**config.mk**
```make
export PLATFORM = asap7
export DESIGN_NAME = rgbled_frame_ctrl
export DESIGN_NICKNAME = d
export VERILOG_FILES = /design/src/rtl/rgbled_pkg.sv /design/src/rtl/rgbled_sync_edge.sv /design/src/rtl/rgbled_frame_ctrl.sv
export SDC_FILE = /design/constraint.sdc
export NUM_CORES = 1
export LEC_CHECK = 0
export BUFFER_PORTS_ARGS = -buffer_cell BUFx2_ASAP7_75t_R
export CORE_MARGIN = 3
export CORE_UTILIZATION = 40
export CORNER = WC
export DETAILED_ROUTE_END_ITERATION = 6
export MAX_ROUTING_LAYER = M5
export PLACE_DENSITY_LB_ADDON = 0.25
export SYNTH_ARGS = -nofsm -noshare
export SYNTH_HDL_FRONTEND = slang
export SYNTH_SLANG_ARGS = --single-unit
export TNS_END_PERCENT = 30
```
**constraint.sdc**
```tcl
# times in ps, capacitances in fF
create_clock -name clk -period 1522 [get_ports clk]
set_input_delay 0 -clock clk [delete_from_list [all_inputs] [get_ports clk]]
set_output_delay 0 -clock clk [all_outputs]
set_load 5 [all_outputs]
```
**src/rtl/rgbled_pkg.sv**
```systemverilog
// Shared types and default timing constants for the RGB LED frame controller.
package rgbled_pkg;

    localparam int DEF_LEDS           = 8;
    localparam int DEF_BITS_PER_LED   = 24;
    localparam int DEF_LATCH_CYCLES   = 4000;
    localparam int DEF_REFRESH_CYCLES = 2000000;
    localparam int DEF_TIMEOUT_CYCLES = 65536;

    typedef enum logic [1:0] {
        ST_IDLE,
        ST_LOAD,
        ST_SEND,
        ST_LATCH
    } state_t;

    function automatic int max3(input int a, input int b, input int c);
        int m;
        m = (a > b) ? a : b;
        return (m > c) ? m : c;
    endfunction

endpackage

```
**src/rtl/rgbled_sync_edge.sv**
```systemverilog
// Two-flop synchroniser for the asynchronous frame-ready level, followed by a rising-edge detector.
module rgbled_sync_edge (
    input  logic clk,
    input  logic nreset,
    input  logic d_i,
    output logic rise_o
);

    logic sync1_q, sync2_q, prev_q;

    always_ff @(posedge clk or negedge nreset) begin
        if (!nreset) begin
            sync1_q <= 1'b0;
            sync2_q <= 1'b0;
            prev_q  <= 1'b0;
        end else begin
            sync1_q <= d_i;
            sync2_q <= sync1_q;
            prev_q  <= sync2_q;
        end
    end

    assign rise_o = sync2_q & ~prev_q;

endmodule

```
**src/rtl/rgbled_frame_ctrl.sv**
```systemverilog
// Frame controller: buffers frames from the SPI receiver, hands them to the LED driver,
// enforces the latch gap and periodically re-sends the last frame.
module rgbled_frame_ctrl
    import rgbled_pkg::*;
#(
    parameter int LEDS           = DEF_LEDS,
    parameter int BITS_PER_LED   = DEF_BITS_PER_LED,
    parameter int LATCH_CYCLES   = DEF_LATCH_CYCLES,
    parameter int REFRESH_CYCLES = DEF_REFRESH_CYCLES,
    parameter int TIMEOUT_CYCLES = DEF_TIMEOUT_CYCLES
) (
    input  logic                         clk,
    input  logic                         nreset,
    input  logic [LEDS*BITS_PER_LED-1:0] spi_data,
    input  logic                         spi_rdy,
    output logic [LEDS*BITS_PER_LED-1:0] drv_data,
    output logic                         drv_start,
    input  logic                         drv_done,
    output logic                         busy,
    output logic [7:0]                   frames_sent,
    output logic                         overrun,
    output logic                         timeout
);

    localparam int FRAME_W = LEDS * BITS_PER_LED;
    localparam int CNT_MAX = max3(LATCH_CYCLES, REFRESH_CYCLES, TIMEOUT_CYCLES);
    localparam int CNT_W   = (CNT_MAX > 1) ? $clog2(CNT_MAX) : 1;

    localparam logic [CNT_W-1:0] LATCH_LAST   = CNT_W'(LATCH_CYCLES - 1);
    localparam logic [CNT_W-1:0] REFRESH_LAST = CNT_W'(REFRESH_CYCLES - 1);
    localparam logic [CNT_W-1:0] TIMEOUT_LAST = CNT_W'(TIMEOUT_CYCLES - 1);

    logic rdy_evt;

    rgbled_sync_edge u_sync_edge (
        .clk   (clk),
        .nreset(nreset),
        .d_i   (spi_rdy),
        .rise_o(rdy_evt)
    );

    state_t               state_q, state_d;
    logic [CNT_W-1:0]     cnt_q, cnt_d;
    logic [FRAME_W-1:0]   shadow_q, shadow_d;
    logic [FRAME_W-1:0]   drv_data_q, drv_data_d;
    logic                 pending_q, pending_d;
    logic                 have_frame_q, have_frame_d;
    logic [7:0]           frames_q, frames_d;
    logic                 overrun_q, overrun_d;
    logic                 timeout_q, timeout_d;

    always_ff @(posedge clk or negedge nreset) begin
        if (!nreset) begin
            state_q      <= ST_IDLE;
            cnt_q        <= '0;
            shadow_q     <= '0;
            drv_data_q   <= '0;
            pending_q    <= 1'b0;
            have_frame_q <= 1'b0;
            frames_q     <= 8'd0;
            overrun_q    <= 1'b0;
            timeout_q    <= 1'b0;
        end else begin
            state_q      <= state_d;
            cnt_q        <= cnt_d;
            shadow_q     <= shadow_d;
            drv_data_q   <= drv_data_d;
            pending_q    <= pending_d;
            have_frame_q <= have_frame_d;
            frames_q     <= frames_d;
            overrun_q    <= overrun_d;
            timeout_q    <= timeout_d;
        end
    end

    // One counter serves refresh (IDLE), timeout (SEND) and latch gap (LATCH).
    always_comb begin
        state_d      = state_q;
        cnt_d        = cnt_q;
        shadow_d     = shadow_q;
        drv_data_d   = drv_data_q;
        pending_d    = pending_q | rdy_evt;
        have_frame_d = have_frame_q | rdy_evt;
        frames_d     = frames_q;
        overrun_d    = overrun_q;
        timeout_d    = timeout_q;

        // A pending frame is only lost if LOAD is not consuming it this same cycle.
        if (rdy_evt) begin
            shadow_d = spi_data;
            if (pending_q && (state_q != ST_LOAD)) begin
                overrun_d = 1'b1;
            end
        end

        case (state_q)
            ST_IDLE: begin
                if (pending_q) begin
                    state_d = ST_LOAD;
                    cnt_d   = '0;
                end else if (have_frame_q) begin
                    if (cnt_q == REFRESH_LAST) begin
                        state_d = ST_LOAD;
                        cnt_d   = '0;
                    end else begin
                        cnt_d = cnt_q + CNT_W'(1);
                    end
                end else begin
                    cnt_d = '0;
                end
            end
            ST_LOAD: begin
                drv_data_d = shadow_q;
                pending_d  = rdy_evt;
                cnt_d      = '0;
                state_d    = ST_SEND;
            end
            ST_SEND: begin
                if (drv_done) begin
                    frames_d = frames_q + 8'd1;
                    cnt_d    = '0;
                    state_d  = ST_LATCH;
                end else if (cnt_q == TIMEOUT_LAST) begin
                    timeout_d = 1'b1;
                    cnt_d     = '0;
                    state_d   = ST_LATCH;
                end else begin
                    cnt_d = cnt_q + CNT_W'(1);
                end
            end
            ST_LATCH: begin
                if (cnt_q == LATCH_LAST) begin
                    cnt_d   = '0;
                    state_d = ST_IDLE;
                end else begin
                    cnt_d = cnt_q + CNT_W'(1);
                end
            end
            default: begin
                state_d = ST_IDLE;
                cnt_d   = '0;
            end
        endcase
    end

    assign drv_data    = drv_data_q;
    assign drv_start   = (state_q == ST_LOAD);
    assign busy        = (state_q != ST_IDLE);
    assign frames_sent = frames_q;
    assign overrun     = overrun_q;
    assign timeout     = timeout_q;

endmodule

```
==> out/metrics.yaml, run 1 <==
ir_drop_uv: 1030
syn_area_per_cell_um2: 0.161
synth_compound_area_share_pct: 14.9
critPathLaunchType: "flip-flop"
synth_cells: 1604
grt_pass1_vias: 17700
setup-tns-final_ps: 0
fmax_mhz: 1290
fin_crit_ps: 773
core-area_um2: 636
final_max_slew_viol_count: 0
layout_common_cells: "BUFx2, DFFASRHQNx1, TIEHIx1, INVx1, NAND2x1"
place_ws_ps: 797
ys_seq_area_share_pct: 62.1
cp.arrival_ps: 871
gp_congestion: 0.587
cp.required_ps: 1620
drt-pass1-iter-count: 4
viasPerCell: 6.02
p_int_mw: 0.672
ant_nets: 0
nets: 3547
grt_overflow: 0
layout-drive-gt1-share_pct: 49.4
drt-total-wl_mm: 7.54
cts_tree: "built"
dieArea_um2: 984
cp-end-kind: "flip-flop"
dpl_cell_area_um2: 307
portBuffers: 399
dp_hpwl_mm: 4.71
worst_pin_slew_ps: 250
relSlewSlack_pct: 21.8
cts_buffers: 25
status: "complete, no violations"
synth-xor-area-share_pct: 0.685
min_period_over_period_pct: 50.8
clock-sinks: 422
pin_count: 400
synth_fa_ha_area_share_pct: 0
std_cell_rows: 93
p_comb_share_pct: 47.8
die_w_um: 31.4
worst-setup-path-type: "flip-flop to flip-flop"
drtIter0Drc: 384
p_seq_share_pct: 35.1
power.share.clock_pct: 17.1
layout_commonest_cell: "BUFx2"
utilization_pct: 61.0
path_clk_slew_ps: 26
fp.dieH_um: 31.4
routed-via-count: 21700
leakagePower_nw: 3570
p_switching_mw: 0.435
final.setup.worst_slack_ps: 749
start_util_pct: 40.5
yosys.area_share.simple_pct: 16.0
synth_comb_area_leader: "simple AND/OR/NAND/NOR gates"
ys_seq_elements: 422
wl_per_cell_um: 2.09
cts_root_buf: "BUFx8"
syn_area_um2: 257
grt_first_pass_wirelength_mm: 10.1
path_max_fanout: 71
grt_max_degree: 82
setup_viol: 0
holdWs_ps: 7.20
hold_violations: 0
drc: 0
power.density_nw_per_um2: 2860
finClkSkew_ps: 15.3
cts_buffer_depth: 3
gr-usage-all-layers_pct: 10.2
min_path_type: "input pin to flip-flop"
rsz0062_at_grt: "no"
swShare_pct: 39.2
diodes: 0
syn2layout_area_growth_pct: 50.7
cap_violations: 0
yosys_warnings: 1
synthDistinctLibCells: 26
stdcell_area_um2: 388
clock_latency_ps: 139
h-tree-depth: 1
[synth_stat cells]
library cell / count / area share (%)
AND4x1: 1 / 0.040
AO21x1: 191 / 6.5
AND5x1: 2 / 0.091
DFFASRHQNx1: 422 / 62
XOR2x2: 5 / 0.31
OR5x1: 4 / 0.18
AOI211x1: 1 / 0.068
NOR2x1: 192 / 6.5
TIEHIx1: 1 / 0.017
OA211x2: 3 / 0.14
OAI21x1: 8 / 0.36
BUFx3: 1 / 0.034
XNOR2x2: 6 / 0.37
AND2x2: 12 / 0.41
AOI21x1: 1 / 0.045
NAND3x1: 1 / 0.062
INVx1: 212 / 3.6
BUFx6f: 3 / 0.17
BUFx2: 87 / 2.5
AND3x1: 16 / 0.54
OR2x2: 7 / 0.24
OR3x1: 19 / 0.65
OA21x2: 195 / 7.7
OR4x1: 3 / 0.12
NAND2x1: 210 / 7.1
AO211x2: 1 / 0.091
[kinds of logic after synthesis]
logic type      count (synthesis)
buf+inv                       303
other cells                     1
compound gates                400
simple gates                  467
xor+xnor                       11
flops                         422
[critical path, stage by stage, from the launching register on]
cell and delay [ps]:
DFFASRHQNx1 122, INVx1 48, AND2x2 130, BUFx5 138, BUFx5 147, OA21x2 68
[per-stage QoR]
step	std cells	power [mW]
floorplan	2025	0.753
global placement	2585	0.874
detailed placement	2585	0.878
CTS	3159	1.09
global route	3602	1.15
finish	3602	1.11
[state kept, by name, summed over array words and instances, names as in the netlist, 2 cells and up]
name	cells
drv_data	192
shadow_q	192
cnt_q	21
frames_sent	8
state_q	2
[final timing paths]
check	from	to	slack, ps	depth (start not counted)
setup / recovery	state_q[0]	drv_data[94]	749	5
hold / removal	spi_data[104]	shadow_q[104]	7	6
setup reg to reg	state_q[0]	drv_data[94]	749	5
hold reg to reg	u_sync_edge.sync1_q	u_sync_edge.sync2_q	71	1
max in group asynchronous	nreset	shadow_q[19]	1247	7
min in group asynchronous	nreset	drv_data[89]	23	7
[per-layer routing]
metal  routed length [um]  GRT usage [%]  vias up
M1                      -              -     8063
M2                   2460           17.3    11800
M3                   3680           15.2     1561
M4                    988           3.30      287
M5                    410           2.74        0
M6                      0              -        0
M7                      0              -        -
[power groups by stage]
stage	Clock (mW)	Sequential, mW	Combinational, mW
floorplan	0	0.390	0.363
CTS	0.192	0.389	0.513
detailed placement	0	0.394	0.484
global route	0.199	0.394	0.555
global placement	0	0.393	0.480
finish	0.190	0.390	0.531
[cell type report]
type / instances / area, um2
clock inverter: 12 / 1.20
multi-input combinational: 878 / 81.3
timing repair buffer: 1390 / 102
sequential: 422 / 160
tie: 422 / 18.5
inverter: 212 / 9.27
fill: 2801 / 248
tap: 233 / 6.79
clock buffer: 33 / 8.84
[timing repair]
item	CTS	global route
hold buffers	529	443
endpoints found under the setup margin	0	0
setup buffers	0	0
endpoints found under the hold margin	344	207
No activity file was read; power rests on OpenSTA's default activity.
==> run 2: changes to the inputs <==
==> constraint.sdc (replaced) <==
# times in ps, capacitances in fF
create_clock -name clk -period 770 [get_ports clk]
set_input_delay 0 -clock clk [delete_from_list [all_inputs] [get_ports clk]]
set_output_delay 0 -clock clk [all_outputs]
set_load 5 [all_outputs]
==> run 2 against run 1 <==
Wire length increased by 1.8%; clock skew decreased by 0.70 ps; register-to-register slack got worse by 550 ps; critical path depth decreased by 1; setup slack got worse by 620 ps; total power increased by 97%; final cell count increased by 0.36%; worst hold slack got worse by 6.2 ps; largest power group unchanged; design area increased by 0.23%.
==> out/metrics.yaml, run 2 (synthesis results as in run 1) <==
drc: 0
worst-setup-path-type: "flip-flop to output pin"
total_power_mw: 2.19
min_period_over_period_pct: 83.3
leakagePower_nw: 3590
wl_per_cell_um: 2.12
syn2layout_area_growth_pct: 51.0
grt_first_pass_wirelength_mm: 10.2
drtIter0Drc: 491
worst_pin_slew_ps: 298
cts_setup_buffers: 0
drt-pass1-iter-count: 4
core-area_um2: 636
cp_cell_sequence: "INVx1 > AND2x2 > BUFx2 > BUFx2"
cp.required_ps: 770
rsz0062_at_grt: "no"
fin_crit_ps: 641
hold_violations: 0
layout_commonest_cell: "BUFx2"
std_cell_rows: 93
routed-via-count: 21800
critical_path_depth: 4
rr_endpoint: "drv_data[140]"
gp_congestion: 0.604
ant_nets: 0
cap_violations: 0
finClkSkew_ps: 14.6
cts_tree: "built"
grt_pass1_vias: 17800
layout-drive-gt1-share_pct: 49.6
path_max_fanout: 29
cts_buffers: 25
path_clk_slew_ps: 24
gr-usage-all-layers_pct: 10.5
reg2reg_slack_ps: 197
min_path_type: "input pin to async pin"
fp.dieH_um: 31.4
cts_root_buf: "BUFx8"
cts_buffer_depth: 3
status: "complete, no violations"
cpMostUsedCell: "BUFx2"
hold_buffers: 529
grt_max_degree: 82
power.density_nw_per_um2: 5640
fmax_mhz: 1560
portBuffers: 399
die_w_um: 31.4
setup-tns-final_ps: 0
viasPerCell: 6.03
drt-total-wl_mm: 7.68
nets: 3561
clock-sinks: 422
critPathTopFamily: "buffers and inverters"
clock_latency_ps: 138
cp.arrival_ps: 641
cpPeakStageDelay_ps: 131
final_max_slew_viol_count: 0
critPathLaunchType: "flip-flop"
h-tree-depth: 1
relSlewSlack_pct: 6.84
start_util_pct: 40.5
diodes: 0
utilization_pct: 61.2
grt_overflow: 0
rr_startpoint: "state_q[0]"
r2r_cells: 4
nFillCells: 2847
cp-end-kind: "output pin"
layout_common_cells: "BUFx2, DFFASRHQNx1, TIEHIx1, INVx1, NAND2x1"
ir_drop_uv: 3020
setup_viol: 0
dieArea_um2: 984
dp_hpwl_mm: 4.87
critical-path-slowest-cell: "AND2x2"
pin_count: 400
path_buf_inv: 3
## run 2: cell types whose count changed in the layout (fill, tap and decap cells not counted)
cell	delta
INVx4	-3
BUFx5	-3
BUFx6f	+2
BUFx10	+1
CKINVDCx5p33	-1
BUFx2	+17
INVx5	-1
BUFx8	+1
## run 2: cell type report
| type | count | area (um2) | share of cell area [%] |
|---|---|---|---|
| Sequential cell | 422 | 160 | 41.1 |
| Timing Repair Buffer | 1404 | 103 | 26.5 |
| Multi-Input combinational cell | 878 | 81.3 | 20.9 |
| Tie cell | 422 | 18.5 | 4.75 |
| Clock buffer | 37 | 9.36 | 2.41 |
| Inverter | 212 | 9.27 | 2.38 |
| Tap cell | 233 | 6.79 | 1.75 |
| Clock inverter | 7 | 0.510 | 0.131 |
## run 2: layer usage
metal | part of all wire, % | track usage [%] | wire length (um) | vias to the layer above
M7 | 0 | - | 0 | -
M6 | 0 | - | 0 | 0
M5 | 4.9 | 2.28 | 374 | 0
M4 | 14 | 3.59 | 1040 | 281
M3 | 49 | 16.1 | 3770 | 1630
M2 | 32 | 17.4 | 2490 | 11800
M1 | - | - | - | 8090
## run 2: worst max-delay path by stage
| stage | from | endpoint | slack, ps |
|---|---|---|---|
| after global placement | state_q[0] | drv_data[146] | 215 |
| after detailed placement | state_q[0] | drv_data[142] | 216 |
| after floorplan | cnt_q[1] | cnt_q[16] | 250 |
| after global routing | state_q[0] | drv_start | 92 |
| final | state_q[0] | drv_start | 129 |
| after CTS | state_q[0] | drv_start | 111 |
## run 2: stage by stage
stage	setup WS, ps	hold slack, ps	area [um2]	cells
after floorplan	250	-28.2	276	2025
after global placement	215	7.56	308	2599
after detailed placement	216	7.11	308	2599
after CTS	111	-108	357	3172
after global routing	91.9	0.971	389	3615
final	129	0.976	389	3615
## run 2: where the power goes
| part | internal (mW) | switching, mW | leakage [nW] | total (mW) |
|---|---|---|---|---|
| combinational | 0.435 | 0.610 | 2360 | 1.05 |
| sequential | 0.699 | 0.0709 | 1020 | 0.771 |
| clock | 0.201 | 0.175 | 206 | 0.376 |
| total | 1.33 | 0.856 | 3590 | 2.19 |
## run 2: worst min-delay path, stage by stage
cell    delay [ps]
BUFx2           19
BUFx2           23
BUFx2           24
BUFx8           39
BUFx6f          58
==> run 3: changes to the inputs <==
==> constraint.sdc (replaced) <==
# times in ps, capacitances in fF
create_clock -name clk -period 553 [get_ports clk]
set_input_delay 0 -clock clk [delete_from_list [all_inputs] [get_ports clk]]
set_output_delay 0 -clock clk [all_outputs]
set_load 5 [all_outputs]
==> run 3 against run 2 <==
Design area up 0.60%; setup slack worse by 85 ps; register-to-register slack worse by 140 ps; critical path depth unchanged; sequential power up 39%; combinational power up 40%; wire length up 0.38%.
==> out/metrics.yaml, run 3 (synthesis results as in run 1) <==
p_comb_share_pct: 47.7
final.setup.worst_slack_ps: 43.4
cp.arrival_ps: 510
critical-path-slowest-cell: "BUFx2"
finClkSkew_ps: 13.8
grt_overflow: 0
viasPerCell: 6.02
critical_path_depth: 4
clock_latency_ps: 138
hold_buffers: 533
drtIter0Drc: 440
grt_max_degree: 82
die_w_um: 31.4
pin_count: 400
fmax_mhz: 1960
swShare_pct: 39.0
status: "complete, no violations"
drt-total-wl_mm: 7.71
drt-pass1-iter-count: 4
nets: 3579
utilization_pct: 61.5
path_max_fanout: 18
multiInputGateArea_um2: 81.3
routed-via-count: 21900
h-tree-depth: 1
worst_pin_slew_ps: 259
cap_violations: 0
p_seq_share_pct: 34.7
setup-tns-final_ps: 0
std_cell_rows: 93
core-area_um2: 636
cts_root_buf: "BUFx8"
path_clk_slew_ps: 23
ant_nets: 0
seq_area_um2: 160
cp-end-kind: "output pin"
layout-drive-gt1-share_pct: 49.9
min_period_over_period_pct: 92.1
stdcell_area_um2: 391
critPathLaunchType: "flip-flop"
dieArea_um2: 984
min_path_type: "input pin to flip-flop"
nFillCells: 2813
final_max_slew_viol_count: 0
gr-usage-all-layers_pct: 10.4
dp_hpwl_mm: 4.88
relSlewSlack_pct: 18.9
power.share.clock_pct: 17.6
start_util_pct: 40.5
cpPeakStageDelay_ps: 93
fp.dieH_um: 31.4
ir_drop_uv: 3040
wl_per_cell_um: 2.12
critPathTopFamily: "buffers and inverters"
r2r_cells: 6
gp_congestion: 0.592
grt_pass1_vias: 17800
grt_first_pass_wirelength_mm: 10.2
cts_setup_buffers: 0
cts_buffer_depth: 3
rsz0062_at_grt: "no"
cpMostUsedCell: "BUFx2"
syn2layout_area_growth_pct: 52.0
clock-sinks: 422
diodes: 0
cts_tree: "built"
power.density_nw_per_um2: 7870
cp.required_ps: 553
worst-setup-path-type: "flip-flop to output pin"
p_switching_mw: 1.20
leakagePower_nw: 3640
cts_buffers: 25
portBuffers: 399
place_ws_ps: 59.8
layout_common_cells: "BUFx2, DFFASRHQNx1, TIEHIx1, INVx1, NAND2x1"
dpl_cell_area_um2: 310
dp_cells: 2614
setup_viol: 0
fin_crit_ps: 510
path_buf_inv: 3
holdPathStages: 7
p_int_mw: 1.88
fin_cells: 3633
cp_cell_sequence: "INVx1 > AND2x2 > BUFx2 > BUFx2"
layout_commonest_cell: "BUFx2"
hold_violations: 0
drc: 0
## run 3: worst paths after layout
kind	from	end	slack, ps
setup / recovery	state_q[0]	drv_start	43
hold / removal	drv_done	timeout	12
setup reg to reg	cnt_q[7]	cnt_q[19]	59
hold reg to reg	u_sync_edge.sync1_q	u_sync_edge.sync2_q	68
max in group asynchronous	nreset	drv_data[137]	371
min in group asynchronous	nreset	cnt_q[7]	19
## run 3: area by class of cell
type | instances | share of cell area, %
tie cells | 422 | 4.72
repair buffers | 1422 | 26.8
clock buffers | 39 | 2.50
clock inverters | 5 | 0.194
inverters | 212 | 2.37
well taps | 233 | 1.74
flip-flops and latches | 422 | 40.9
multi-input cells | 878 | 20.8
## run 3: stage by stage
stage                     hold WS, ps  total power [mW]
after floorplan                 -28.2              2.07
after global placement           7.15              2.41
after detailed placement         7.11              2.42
after CTS                        -109              3.04
after global routing             7.29              3.19
final                            11.6              3.08
## run 3: routing by layer
layer | wire length, um | share of wire [%] | vias to the layer above | global-route usage, %
M1 | - | - | 8126 | -
M5 | 386 | 5.0 | 0 | 2.55
M3 | 3760 | 49 | 1538 | 15.7
M2 | 2550 | 33 | 12000 | 17.7
M4 | 1000 | 13 | 262 | 3.34
M7 | 0 | 0 | - | -
M6 | 0 | 0 | 0 | -
## run 3: worst reg2reg max path, stage by stage, from the launching register on
cell and delay, ps:
DFFASRHQNx1 123, OR4x1 83, OR3x1 56, BUFx2 47, OR3x1 66, XOR2x2 58, AND2x2 29
## run 3: power by group through the flow
stage	registers [mW]	clock network [mW]	logic (mW)
final	1.07	0.541	1.47
after global routing	1.08	0.568	1.54
after CTS	1.07	0.545	1.42
after detailed placement	1.08	0	1.34
after global placement	1.08	0	1.33
after floorplan	1.07	0	0.997
